<file path="config.mk">
export PLATFORM = asap7
export DESIGN_NAME = dvi_rx_tmds_dec
export DESIGN_NICKNAME = d
export VERILOG_FILES = /design/src/rtl/dvi_tmds_pkg.sv /design/src/rtl/dvi_rx_word_align.sv /design/src/rtl/dvi_rx_tmds_dec.sv
export SDC_FILE = /design/constraint.sdc
export NUM_CORES = 1
export LEC_CHECK = 0
export ABC_AREA = 1
export BUFFER_PORTS_ARGS = -buffer_cell BUFx2_ASAP7_75t_R
export CAP_MARGIN = 15
export CORE_MARGIN = 0.75
export CORE_UTILIZATION = 56
export CORNER = WC
export DETAILED_ROUTE_END_ITERATION = 7
export HOLD_SLACK_MARGIN = 3.0
export PLACE_DENSITY = 0.87
export SETUP_SLACK_MARGIN = 15.0
export SYNTH_ARGS = -nofsm -noshare
export SYNTH_HDL_FRONTEND = slang
export SYNTH_SLANG_ARGS = --single-unit
</file>
<file path="constraint.sdc">
# times in ps, capacitances in fF
create_clock -name pixel_clock -period 360 [get_ports pixel_clock]
set_clock_uncertainty 5 [all_clocks]
set_input_delay 72 -clock pixel_clock [delete_from_list [all_inputs] [get_ports pixel_clock]]
set_output_delay 72 -clock pixel_clock [all_outputs]
set_load 10 [all_outputs]
</file>
<file path="src/rtl/dvi_tmds_pkg.sv">
`default_nettype none
// ------------------------------------------------------------------
// dvi_tmds_pkg: TMDS control tokens, align FSM states, word decode
// Revision: 1.0
// ------------------------------------------------------------------
package dvi_tmds_pkg;

  localparam logic [9:0] c_token_c00 = 10'h354;
  localparam logic [9:0] c_token_c01 = 10'h0AB;
  localparam logic [9:0] c_token_c10 = 10'h154;
  localparam logic [9:0] c_token_c11 = 10'h2AB;

  typedef enum logic {
    ST_SEARCH = 1'b0,
    ST_LOCKED = 1'b1
  } align_state_t;

  function automatic logic is_token(input logic [9:0] q);
    return (q == c_token_c00) || (q == c_token_c01) ||
           (q == c_token_c10) || (q == c_token_c11);
  endfunction

  function automatic logic [1:0] token_ctrl(input logic [9:0] q);
    logic [1:0] c;
    case (q)
      c_token_c01: c = 2'b01;
      c_token_c10: c = 2'b10;
      c_token_c11: c = 2'b11;
      default:     c = 2'b00;
    endcase
    return c;
  endfunction

  // q[9] flags an inverted payload; q[8] selects XOR (1) or XNOR (0) chaining
  function automatic logic [7:0] tmds_decode_data(input logic [9:0] q);
    logic [7:0] d;
    logic [7:0] r;
    d    = q[9] ? ~q[7:0] : q[7:0];
    r    = '0;
    r[0] = d[0];
    for (int i = 1; i < 8; i++) begin
      r[i] = q[8] ? (d[i] ^ d[i-1]) : ~(d[i] ^ d[i-1]);
    end
    return r;
  endfunction

endpackage
`default_nettype wire

</file>
<file path="src/rtl/dvi_rx_word_align.sv">
`default_nettype none
// ------------------------------------------------------------------
// dvi_rx_word_align: bit-offset search and token-run lock tracking
// Revision: 1.0
// ------------------------------------------------------------------
module dvi_rx_word_align #(
  parameter int TOKEN_RUN    = 8,
  parameter int SEARCH_DWELL = 2048,
  parameter int LOSS_TIMEOUT = 8192
) (
  input  logic       pixel_clock,
  input  logic       reset,
  input  logic [9:0] raw,
  output logic [9:0] word,
  output logic       locked,
  output logic [3:0] offset,
  output logic       lock_lost
);
  import dvi_tmds_pkg::*;

  localparam int TW = $clog2(TOKEN_RUN + 1);
  localparam int DW = (SEARCH_DWELL > 1) ? $clog2(SEARCH_DWELL) : 1;
  localparam int LW = $clog2(LOSS_TIMEOUT + 1);
  localparam logic [TW-1:0] c_token_run    = TW'(TOKEN_RUN);
  localparam logic [DW-1:0] c_dwell_last   = DW'(SEARCH_DWELL - 1);
  localparam logic [LW-1:0] c_loss_timeout = LW'(LOSS_TIMEOUT);

  align_state_t  r_state, w_state_nxt;
  logic [9:0]    r_raw_d;
  logic [19:0]   w_window;
  logic [9:0]    w_aligned;
  logic          w_is_tok;
  logic [3:0]    w_offset_nxt;
  logic [TW-1:0] r_tok_cnt, w_tok_nxt;
  logic [DW-1:0] r_dwell, w_dwell_nxt;
  logic [LW-1:0] r_loss, w_loss_nxt;
  logic [1:0]    r_holdoff, w_holdoff_nxt;

  assign w_window  = {raw, r_raw_d} >> offset;
  assign w_aligned = w_window[9:0];
  assign w_is_tok  = is_token(word);
  assign locked    = (r_state == ST_LOCKED);
  assign lock_lost = (r_state == ST_LOCKED) && (r_loss == c_loss_timeout);

  always_ff @(posedge pixel_clock or negedge reset) begin
    if (!reset) begin
      r_raw_d   <= '0;
      word      <= '0;
      r_state   <= ST_SEARCH;
      offset    <= '0;
      r_tok_cnt <= '0;
      r_dwell   <= '0;
      r_loss    <= '0;
      r_holdoff <= '0;
    end else begin
      r_raw_d   <= raw;
      word      <= w_aligned;
      r_state   <= w_state_nxt;
      offset    <= w_offset_nxt;
      r_tok_cnt <= w_tok_nxt;
      r_dwell   <= w_dwell_nxt;
      r_loss    <= w_loss_nxt;
      r_holdoff <= w_holdoff_nxt;
    end
  end

  always_comb begin
    w_state_nxt   = r_state;
    w_offset_nxt  = offset;
    w_tok_nxt     = r_tok_cnt;
    w_dwell_nxt   = '0;
    w_loss_nxt    = '0;
    w_holdoff_nxt = r_holdoff;
    case (r_state)
      ST_SEARCH: begin
        w_dwell_nxt = r_dwell + DW'(1);
        // stage-1 words straddling an offset change are not trusted
        if (r_holdoff != 2'd0) begin
          w_holdoff_nxt = r_holdoff - 2'd1;
          w_tok_nxt     = '0;
        end else if (!w_is_tok) begin
          w_tok_nxt = '0;
        end else if (r_tok_cnt != c_token_run) begin
          w_tok_nxt = r_tok_cnt + TW'(1);
        end
        // a completed run wins over a dwell expiring in the same cycle
        if (r_tok_cnt == c_token_run) begin
          w_state_nxt   = ST_LOCKED;
          w_tok_nxt     = '0;
          w_dwell_nxt   = '0;
          w_holdoff_nxt = '0;
        end else if (r_dwell == c_dwell_last) begin
          w_offset_nxt  = (offset == 4'd9) ? 4'd0 : offset + 4'd1;
          w_dwell_nxt   = '0;
          w_tok_nxt     = '0;
          w_holdoff_nxt = 2'd2;
        end
      end
      ST_LOCKED: begin
        if (r_loss == c_loss_timeout) begin
          w_state_nxt = ST_SEARCH;
          w_tok_nxt   = '0;
        end else if (!w_is_tok) begin
          w_loss_nxt = r_loss + LW'(1);
        end
      end
      default: w_state_nxt = ST_SEARCH;
    endcase
  end

endmodule
`default_nettype wire

</file>
<file path="src/rtl/dvi_rx_tmds_dec.sv">
`default_nettype none
// ------------------------------------------------------------------
// dvi_rx_tmds_dec: DVI TMDS channel receiver (word align + decode)
// Revision: 1.0
// ------------------------------------------------------------------
module dvi_rx_tmds_dec #(
  parameter int TOKEN_RUN    = 8,
  parameter int SEARCH_DWELL = 2048,
  parameter int LOSS_TIMEOUT = 8192
) (
  input  logic       pixel_clock,
  input  logic       reset,
  input  logic [9:0] raw,
  output logic       den,
  output logic [7:0] data,
  output logic [1:0] ctrl,
  output logic       locked,
  output logic [3:0] offset,
  output logic       lock_lost
);
  import dvi_tmds_pkg::*;

  logic [9:0] w_stage1_word;
  logic       w_den_nxt;
  logic [7:0] w_data_nxt;
  logic [1:0] w_ctrl_nxt;

  dvi_rx_word_align #(
    .TOKEN_RUN   (TOKEN_RUN),
    .SEARCH_DWELL(SEARCH_DWELL),
    .LOSS_TIMEOUT(LOSS_TIMEOUT)
  ) u_align (
    .pixel_clock(pixel_clock),
    .reset      (reset),
    .raw        (raw),
    .word       (w_stage1_word),
    .locked     (locked),
    .offset     (offset),
    .lock_lost  (lock_lost)
  );

  // data words keep the control value of the most recent token
  always_comb begin
    w_den_nxt  = 1'b0;
    w_data_nxt = '0;
    w_ctrl_nxt = ctrl;
    if (!locked) begin
      w_ctrl_nxt = '0;
    end else if (is_token(w_stage1_word)) begin
      w_ctrl_nxt = token_ctrl(w_stage1_word);
    end else begin
      w_den_nxt  = 1'b1;
      w_data_nxt = tmds_decode_data(w_stage1_word);
    end
  end

  always_ff @(posedge pixel_clock or negedge reset) begin
    if (!reset) begin
      den  <= 1'b0;
      data <= '0;
      ctrl <= '0;
    end else begin
      den  <= w_den_nxt;
      data <= w_data_nxt;
      ctrl <= w_ctrl_nxt;
    end
  end

endmodule
`default_nettype wire

</file>
==> results of run 1 <==
cells in the mapped netlist:
library cell,instances,area share [%]
OAI22x1,1,0.22
XNOR2x2,12,3.0
NAND3x1,9,2.2
AND3x1,13,1.7
INVx1,46,3.1
OR3x1,9,1.2
AND4x1,3,0.47
NOR2x1,66,8.9
DFFASRHQNx1,67,39
OR4x1,1,0.16
BUFx2,9,1.0
AO21x1,11,1.5
NAND2x2,3,0.67
AND2x2,21,2.8
OR2x2,2,0.27
NAND3x2,1,0.45
OAI21x1,39,7.0
BUFx6f,2,0.45
XOR2x2,18,4.4
TIEHIx1,1,0.067
BUFx3,4,0.54
NAND2x1,74,9.9
INVx2,7,0.63
BUFx12f,1,0.40
NOR2x2,10,2.2
NOR3x1,5,1.2
AO21x2,1,0.16
AOI21x1,27,4.8
AND2x4,1,0.22
AOI211x1,1,0.27
OA21x2,7,1.1
routing by layer:
metal  wire, µm  up-vias
M6            0        0
M3          733      271
M5           21        0
M1            -     1864
M2          418     2568
M7            0        -
M4          122       33
sequential cells by signal, indices dropped and copies added (netlist names):
| name | flops |
|---|---|
| u_align.r_loss | 14 |
| u_align.r_dwell | 11 |
| u_align.r_raw_d | 10 |
| u_align.word | 10 |
| data | 8 |
| u_align.offset | 4 |
| u_align.r_tok_cnt | 4 |
| ctrl | 2 |
| u_align.r_holdoff | 2 |
| den | 1 |
| u_align.locked | 1 |
worst register-to-register path, stage delays in order (launching register included):
cell,delay [ps]
DFFASRHQNx1,102
AND2x2,44
AND3x1,29
BUFx2,30
BUFx3,25
BUFx3,26
AOI21x1,48
BUFx6f,53
AND3x1,41
per-stage QoR:
step / total power [mW] / hold slack, ps / cell area (µm²) / TNS (ps) / utilization [%]
floorplan: 0.141 / 38.8 / 68.8 / -241 / -
global placement: 0.151 / 76.9 / 76.3 / -117 / 67.4
detailed placement: 0.152 / 77.5 / 76.3 / -248 / 67.4
CTS: 0.274 / 3.28 / 84.1 / -1199 / 74.3
global route: 0.283 / 3.12 / 86.9 / -1577 / 76.8
finish: 0.275 / 8.53 / 86.9 / -1058 / 76.8
path summary, 6_finish.rpt:
path                                  endpoint  slack, ps  cells past startpoint
setup / recovery                     lock_lost        -75                      4
hold / removal              u_align.r_raw_d[1]          9                      2
setup reg to reg             u_align.r_loss[0]        -65                      8
hold reg to reg            u_align.r_dwell[10]         80                      1
max in group asynchronous   u_align.r_raw_d[5]        218                      3
min in group asynchronous    u_align.r_loss[3]         11                      2
cell families after synthesis:
group                     Yosys count  synth area share (%)
DFF                                67                  39.0
and+or+nand+nor                   218                  32.5
AOI/OAI and AO/OA                  87                  15.0
xor gates and xnor gates           30                  7.38
other                               1                0.0671
buffers and inverters              69                  6.10
power by group through the flow:
| stage | clock (mW) | sequential [mW] | combinational, mW |
|---|---|---|---|
| floorplan | 0 | 0.116 | 0.0253 |
| global placement | 0 | 0.116 | 0.0350 |
| detailed placement | 0 | 0.116 | 0.0354 |
| CTS | 0.123 | 0.113 | 0.0386 |
| global route | 0.128 | 0.113 | 0.0419 |
| finish | 0.122 | 0.113 | 0.0398 |
repair_timing:
action                                 in CTS  in global routing
setup buffers                              28                 22
resized for setup                          69                 30
setup endpoints to repair                  52                 62
pin swaps                                  40                 33
endpoints found under the hold margin      39                  2
hold buffers                               16                  2
gates cloned                                3                  2
layout make-up:
class | count | area, µm² | share of cell area, %
repair buffers | 161 | 14.7 | 17.0
clock inverters | 3 | 0.248 | 0.285
flip-flops and latches | 67 | 25.4 | 29.2
clock buffers | 13 | 1.44 | 1.66
tie cells | 67 | 2.93 | 3.37
multi-input cells | 337 | 37.3 | 42.9
well taps | 78 | 2.27 | 2.62
inverters | 53 | 2.62 | 3.02
==> impl_metrics.tcl, run 1 <==
set metrics [dict create \
    outcome "finished with violations" \
    failed_checks "setup timing" \
    setup_viol 29 \
    routabilityCongestion 0.524 \
    crit_start "u_align.r_loss[0]" \
    core_area_um2 113 \
    report.final.slew_viol_count 0 \
    maxCapViolations 0 \
    ios 29 \
    drt_wl_total_um 1300 \
    clock_latency_ps 92 \
    die_h_um 12.3 \
    cp-end-kind "output port" \
    cts_buffers 9 \
    power_density_mw_per_mm2 3160 \
    numPortBuffers 28 \
    clockRootBuffer "BUFx4" \
    crit_chain "AND2x2 -> AND3x1 -> AND3x2 -> BUFx6f" \
    ys_ff_latch 67 \
    track_usage_pct 10.4 \
    grt_use_m3_pct 23.4 \
    h-tree-depth 3 \
    busiest_layer "M3" \
    grt_pass1_wl_um 2030 \
    cp_slowest_cell "DFFASRHQNx1" \
    r2r_start "u_align.r_loss[1]" \
    p_clk_share_pct 44.4 \
    wl_per_cell_um 1.66 \
    start_util_pct 57.6 \
    path_class "reg -> out" \
    start_kind "flip-flop" \
    p_sw_mw 0.0877 \
    drive_gt1_share_pct 40.4 \
    grt_pass1_vias 4509 \
    rows 39 \
    pwr-share-comb_pct 14.5 \
    ir_drop_v 0.00213 \
    m2_usage_pct 21.7 \
    fin_crit_sh_pct 121 \
    fmax_mhz 2300 \
    cp.arrival_ps 358 \
    setup_slack_ps -74.5 \
    p_seq_share_pct 41.1 \
    crit_fanout 2 \
    final_common_cell "BUFx2" \
    dpl_worst_slack_ps -19.9 \
    hp-start "raw[1]" \
    clkSlewWorstSetupHoldPaths_ps 35 \
    cts.sinks 67 \
    nFillCells 465 \
    internal_power_mw 0.186 \
    ys_types 31 \
    dp_hpwl_um 838 \
    crit_buf_inv 1 \
    fin_crit_ps 435 \
    critPathRequiredTime_ps 283 \
    grt_start_max_net_pins 33 \
    drt-initial-drc-count 46 \
    instances_no_fill 779 \
    clk_path_buf_depth 2 \
    worst_pin_slew_ps 153 \
    rsz0062_at_grt "yes" \
    yosysSeqAreaShare_pct 39.0 \
    antenna_left 0 \
    die_x_um 12.3 \
    synth_warnings 1 \
    timing.critical_path.max_delay_family "simple AND/OR/NAND/NOR gates" \
    cp_slowest_stage_delay_ps 96 \
    hold_path.class "in -> reg" \
    drt_first_pass_iters 4 \
    n_antenna_cell 0 \
    globalRouteOverflowTotal 0 \
    vias_per_cell 6.08 \
    hold_viol 0 \
    layout_common_cells "BUFx2, NAND2x1, DFFASRHQNx1, TIEHIx1, NOR2x1" \
    max_slew_margin_pct 52.2 \
    dieArea_um2 151 \
    use_m4_pct 2.71 \
    num_vias 4736 \
    dpl.cell_count 692 \
    tritoncts "built" \
    syn_area_um2 65.2 \
    postSynthCellCount 472 \
    nets 708 \
    syn2layout_area_growth_pct 33.3 \
    p_leak_nw 1130 \
    switching_share_pct 31.9 \
    syn_area_per_cell_um2 0.138 \
    drc 0 \
]
No activity file was read; power rests on OpenSTA's default activity.
==> run 2, diff against run 1 <==
--- a/config.mk
+++ b/config.mk
@@ -5,15 +5,14 @@
 export SDC_FILE = /design/constraint.sdc
 export NUM_CORES = 1
 export LEC_CHECK = 0
-export ABC_AREA = 1
 export BUFFER_PORTS_ARGS = -buffer_cell BUFx2_ASAP7_75t_R
 export CAP_MARGIN = 15
 export CORE_MARGIN = 0.75
-export CORE_UTILIZATION = 56
+export CORE_UTILIZATION = 55
 export CORNER = WC
 export DETAILED_ROUTE_END_ITERATION = 7
 export HOLD_SLACK_MARGIN = 3.0
-export PLACE_DENSITY = 0.87
+export PLACE_DENSITY = 0.86
 export SETUP_SLACK_MARGIN = 15.0
 export SYNTH_ARGS = -nofsm -noshare
 export SYNTH_HDL_FRONTEND = slang
==> run 2 against run 1 <==
  * The flow still finishes with violations (setup timing)
  * Count of clock-buffer cells in the layout down 1
  * Final area fell by 9.7%
  * First-iteration DRC count grew 100%
  * Sequential share of layout area rose by 3.1 points
  * Worst hold slack gained 2.6 ps
  * Combinational power fell by 2%
  * Total power fell by 7.3%
  * Register-to-register slack got worse by 12 ps
  * Critical path depth up 1
  * Global-route usage up 0.84 points
  * Non-clock buffer count did not move
  * Highest routed layer unchanged
==> impl_metrics.tcl, run 2 <==
set metrics [dict create \
    path_class "reg -> out" \
    numPortBuffers 28 \
    syn2layout_area_growth_pct 39.0 \
    report.final.slew_viol_count 0 \
    tns_ps -1667 \
    syn_area_um2 56.5 \
    synth.most_common_cell "DFFASRHQNx1" \
    p_leak_nw 1080 \
    wl_per_cell_um 1.76 \
    drt_wl_total_um 1200 \
    regToRegSetupSlack_ps -77 \
    synth_top_area_cell "DFFASRHQNx1" \
    route.m3.wl_um 681 \
    drive_gt1_share_pct 46.9 \
    synthFlopType "DFFASRHQNx1" \
    maxCapViolations 0 \
    fin_crit_ps 479 \
    largest_reg_flops 14 \
    clkSlewWorstSetupHoldPaths_ps 53 \
    yosysSeqAreaShare_pct 45.0 \
    globalRouteOverflowTotal 0 \
    drc 0 \
    rsz0062_at_grt "yes" \
    ios 29 \
    crit_chain "BUFx3 -> AND4x1 -> AND3x1 -> AND3x2 -> BUFx6f" \
    h-tree-depth 3 \
    switching_share_pct 32.7 \
    r2r-end "u_align.r_loss[13]" \
    dpl.cell_count 613 \
    r2r_cells 6 \
    cp.arrival_ps 402 \
    nets 620 \
    power_density_mw_per_mm2 3250 \
    start_kind "flip-flop" \
    dpl_worst_slack_ps -50.8 \
    failed_checks "setup timing" \
    p_sw_mw 0.0833 \
    critPathRequiredTime_ps 283 \
    rows 37 \
    drt-initial-drc-count 93 \
    top_register "u_align.r_loss" \
    synth_warnings 1 \
    p_clk_share_pct 40.7 \
    drt_first_pass_iters 4 \
    synthDominantCellAreaShare_pct 45.0 \
    max_slew_margin_pct 60.3 \
    highest_layer "M5" \
    tritoncts "built" \
    ir_drop_v 0.00163 \
    wl_m2_um 383 \
    dieArea_um2 135 \
    ys_ff_latch 67 \
    layout_common_cells "BUFx2, DFFASRHQNx1, TIEHIx1" \
    outcome "finished with violations" \
    internal_power_mw 0.171 \
    postSynthCellCount 394 \
    hold_path.class "in -> async" \
    cp_slowest_stage_delay_ps 98 \
    synth.top_cells.by_count "DFFASRHQNx1, INVx1, NAND2x1" \
    n_antenna_cell 0 \
    instances_no_fill 686 \
    die_x_um 11.6 \
    final_common_cell "BUFx2" \
    num_vias 4455 \
    top_regs "u_align.r_loss x14, u_align.r_dwell x11" \
    grt_pass1_wl_um 1960 \
    clock_latency_ps 97 \
    crit_fanout 2 \
    core_area_um2 101 \
    setup_viol 45 \
    cts_buffers 9 \
    setup_slack_ps -119 \
    die_h_um 11.6 \
    nFillCells 397 \
    worst_pin_slew_ps 127 \
    track_usage_pct 11.2 \
    antenna_left 0 \
    clk_path_buf_depth 2 \
    syn_area_per_cell_um2 0.143 \
    routabilityCongestion 0.560 \
    finalInstanceArea_um2 78.5 \
    dp_hpwl_um 751 \
    vias_per_cell 6.49 \
    fin_crit_sh_pct 133 \
    fmax_mhz 2090 \
    cp_slowest_cell "DFFASRHQNx1" \
    r2r_start "u_align.r_loss[1]" \
    pwr-share-comb_pct 15.3 \
    grt_pass1_vias 4263 \
    grt_start_max_net_pins 48 \
    clockRootBuffer "BUFx2" \
    ys_types 35 \
    cts.sinks 67 \
    synth-async-reset-ratio_pct 100 \
    cp-end-kind "output port" \
    postPlaceCellArea_um2 68.7 \
    start_util_pct 56.0 \
    routed-wl-m4_um 123 \
    p_seq_share_pct 44.1 \
    hold_viol 0 \
    synth_area_leaders "DFFASRHQNx1, OA211x2, NAND2x1" \
]
[run 2: worst max path at each step]
stage | startpoint | endpoint | slack (ps) | depth (start not counted)
2_1_floorplan | u_align.r_dwell[0] | u_align.offset[1] | -101 | 7
3_3_place_gp | u_align.r_loss[2] | u_align.r_loss[13] | -44 | 5
3_5_place_dp | u_align.r_loss[2] | u_align.r_loss[11] | -51 | 6
4_1_cts | u_align.r_loss[4] | lock_lost | -117 | 5
5_1_grt | u_align.r_loss[4] | lock_lost | -136 | 5
6_report | u_align.r_loss[4] | lock_lost | -119 | 5
[run 2: routing by layer]
layer / vias to the layer above / GRT usage (%)
M7: - / 0
M6: 0 / 0
M1: 1712 / -
M5: 0 / 1.93
M4: 22 / 3.05
M3: 298 / 25.8
M2: 2423 / 23.3
[run 2: critical path, delay by kind of cell (launching register included)]
| kind | cells | cell delay, ps |
|---|---|---|
| buffers and inverters | 2 | 70 |
| flip-flops | 1 | 98 |
| AND/OR/NAND/NOR | 3 | 136 |
[run 2: repair_timing]
| action | in CTS | in global routing |
|---|---|---|
| setup buffers | 22 | 9 |
| gates resized for setup | 97 | 32 |
| pin swaps | 27 | 20 |
| hold endpoints to repair | 30 | 0 |
| hold buffers | 22 | 0 |
| gates cloned | 6 | 0 |
| setup endpoints to repair | 62 | 66 |
[run 2: layout make-up]
class	count	area [µm²]	area share, %
tie cells	67	2.93	3.73
clock inverters	3	0.262	0.334
flip-flops and latches	67	25.4	32.3
repair buffers	161	16.0	20.3
multi-input cells	258	28.6	36.5
inverters	44	2.08	2.66
clock buffers	12	1.11	1.41
well taps	74	2.16	2.75
[run 2: kinds of logic after synthesis]
logic type	synth area share, %
DFF	45.0
and+or+nand+nor	22.6
buffers and inverters	6.79
xor gates and xnor gates	5.70
other	0.0774
AOI/OAI and AO/OA	19.9
[run 2: power by group through the flow]
stage                     clock (mW)  sequential, mW  combinational, mW
after global placement             0           0.116             0.0340
after CTS                      0.104           0.112             0.0379
after floorplan                    0           0.116             0.0243
after global routing           0.110           0.113             0.0412
after detailed placement           0           0.116             0.0345
final                          0.104           0.112             0.0390
[run 2: metrics by stage]
step	hold WS, ps	utilization [%]	power, mW
after floorplan	38.8	-	0.140
after global placement	76.0	68.1	0.150
after detailed placement	76.3	68.1	0.150
after CTS	15.6	76.2	0.254
after global routing	7.55	77.8	0.264
final	11.2	77.8	0.255
==> run 3, diff against run 2 <==
--- a/config.mk
+++ b/config.mk
@@ -7,6 +7,7 @@
 export LEC_CHECK = 0
 export BUFFER_PORTS_ARGS = -buffer_cell BUFx2_ASAP7_75t_R
 export CAP_MARGIN = 15
+export CORE_ASPECT_RATIO = 1.1
 export CORE_MARGIN = 0.75
 export CORE_UTILIZATION = 55
 export CORNER = WC
==> constraint.sdc (replaced) <==
# times in ps, capacitances in fF
create_clock -name pixel_clock -period 360 [get_ports pixel_clock]
set_clock_uncertainty 5 [all_clocks]
set_input_delay 0 -clock pixel_clock [delete_from_list [all_inputs] [get_ports pixel_clock]]
set_output_delay 0 -clock pixel_clock [all_outputs]
set_load 10 [all_outputs]
==> run 3 against run 2 <==
  * The flow still finishes with violations (setup timing)
  * Flip-flop and latch count stayed put
  * Combinational power rose by 14%
  * Count of clock-buffer cells in the layout rose by 1
  * Maximum frequency grew 11%
  * Global-route usage up 0.47 points
  * Total power up 4.6%
  * Sequential power about the same
  * Critical endpoint is now u_align.r_loss[13]
  * Largest power group unchanged
  * Sequential share of layout area decreased by 0.22 points
  * Worst hold slack worse by 4.2 ps
  * Final area increased by 0.69%
  * Die area about the same
  * First-iteration DRC count is 51% higher
==> impl_metrics.tcl, run 3 (synthesized netlist as in run 2, its figures left out) <==
set metrics [dict create \
    outcome "finished with violations" \
    failed_checks "setup timing" \
    syn2layout_area_growth_pct 40.0 \
    timing.critical_path.max_delay_family "simple AND/OR/NAND/NOR gates" \
    n_antenna_cell 0 \
    cts_buffers 9 \
    nFillCells 367 \
    final_common_cell "BUFx2" \
    cts.sinks 67 \
    postPlaceCellArea_um2 68.7 \
    ios 29 \
    finish.utilization_pct 78.1 \
    top_register "u_align.r_loss" \
    routabilityCongestion 0.534 \
    path_class "reg -> reg" \
    drc 0 \
    finalPower_mw 0.267 \
    vias_per_cell 6.55 \
    rows 39 \
    cp_slowest_stage_delay_ps 104 \
    instances_no_fill 713 \
    globalRouteOverflowTotal 0 \
    rsz0062_at_grt "yes" \
    antenna_left 0 \
    die_h_um 12.1 \
    holdWs_ps 6.91 \
    report.final.slew_viol_count 0 \
    cp-end-kind "flip-flop" \
    top_regs "u_align.r_loss x14, u_align.r_dwell x11" \
    crit_fanout 4 \
    wl_per_cell_um 1.80 \
    finalInstanceArea_um2 79.1 \
    num_vias 4672 \
    dpl.cell_count 616 \
    start_kind "flip-flop" \
    route.m3.wl_um 750 \
    worst_pin_slew_ps 115 \
    drt_first_pass_iters 2 \
    clkSlewWorstSetupHoldPaths_ps 59 \
    die_x_um 11.2 \
    dieArea_um2 135 \
    critPathRequiredTime_ps 428 \
    clk_path_buf_depth 2 \
    start_util_pct 55.8 \
    cp.arrival_ps 498 \
    wl_m2_um 387 \
    grt_start_max_net_pins 41 \
    core_area_um2 101 \
    crit_buf_inv 1 \
    drt_wl_total_um 1280 \
    clock_latency_ps 101 \
    routed-wl-m4_um 120 \
    p_leak_nw 1020 \
    crit_path_frequent_cell "OR4x1" \
    track_usage_pct 11.7 \
    drt-initial-drc-count 140 \
    h-tree-depth 3 \
    fin_crit_sh_pct 119 \
    crit_chain "BUFx2 -> OR4x1 -> OR3x1 -> OR4x1 -> XNOR2x2 -> AND2x2" \
    dp_hpwl_um 776 \
    largest_reg_flops 14 \
    drive_gt1_share_pct 48.7 \
    setup_viol 48 \
    cp_slowest_cell "DFFASRHQNx1" \
    fin_crit_ps 430 \
    max_slew_margin_pct 64.0 \
    hold_viol 0 \
    dpl_worst_slack_ps -47.6 \
    numPortBuffers 28 \
    fmax_mhz 2320 \
    ir_drop_v 0.00207 \
    tritoncts "built" \
    layout_common_cells "BUFx2, DFFASRHQNx1, TIEHIx1" \
    clockRootBuffer "BUFx2" \
    grt_pass1_vias 4385 \
    hold_path.class "in -> async" \
    nets 642 \
    tns_ps -1509 \
    maxCapViolations 0 \
    setup_slack_ps -70.1 \
    grt_pass1_wl_um 2030 \
    power_density_mw_per_mm2 3370 \
]
[run 3: changes by cell type in the layout (fill, tap and decap cells not counted), moves of 2 or more]
| cell | change |
|---|---|
| BUFx12f | -4 |
| AND2x2 | -2 |
| NAND2x2 | -2 |
| AND2x4 | +2 |
| BUFx3 | -5 |
| BUFx2 | +39 |
| BUFx8 | +2 |
| BUFx6f | -11 |
| NAND2x1 | +2 |
[run 3: final cells by class]
class	count	area, µm²	share of cell area [%]
multi-input combinational	258	28.7	36.4
sequential	67	25.4	32.1
timing repair buffer	183	16.1	20.4
tie	67	2.93	3.71
tap	78	2.27	2.88
inverter	44	2.08	2.64
clock buffer	13	1.25	1.59
clock inverter	3	0.248	0.314
[run 3: tightest hold or removal path, cell delays in order]
cell    delay, ps
BUFx2          19
BUFx2          23
BUFx2          23
BUFx3          21
BUFx2          32
BUFx6f         44
[run 3: final timing paths]
path / from / end / slack, ps / cells past startpoint
worst max-delay path: u_align.r_loss[7] / u_align.r_loss[13] / -70 / 6
worst min-delay path: reset / data[7] / 7 / 6
worst max register to register: u_align.r_loss[7] / u_align.r_loss[13] / -70 / 6
worst min register to register: u_align.r_holdoff[1] / u_align.r_holdoff[1] / 86 / 1
max in group asynchronous: reset / u_align.r_raw_d[1] / 279 / 6
min in group pixel_clock: raw[4] / u_align.r_raw_d[4] / 13 / 5
[run 3: metal layers]
layer	track usage (%)	share of wire (%)	vias up
M3	27.5	59	327
M1	-	-	1757
M2	23.2	30	2567
M5	2.61	1.6	0
M6	0	0	0
M4	2.93	9.4	21
M7	0	0	-
[run 3: power by group]
part	switching, mW	leakage (nW)	internal [mW]	total, mW
clock network	0.0630	23.2	0.0469	0.110
registers	0.00204	138	0.110	0.112
logic	0.0213	858	0.0223	0.0445
[run 3: timing repair]
item	4_1_cts	5_1_grt
cloned	5	2
setup buffers	12	11
endpoints found under the setup margin	53	55
hold buffers	53	1
hold endpoints to repair	56	1
pin swaps	28	13
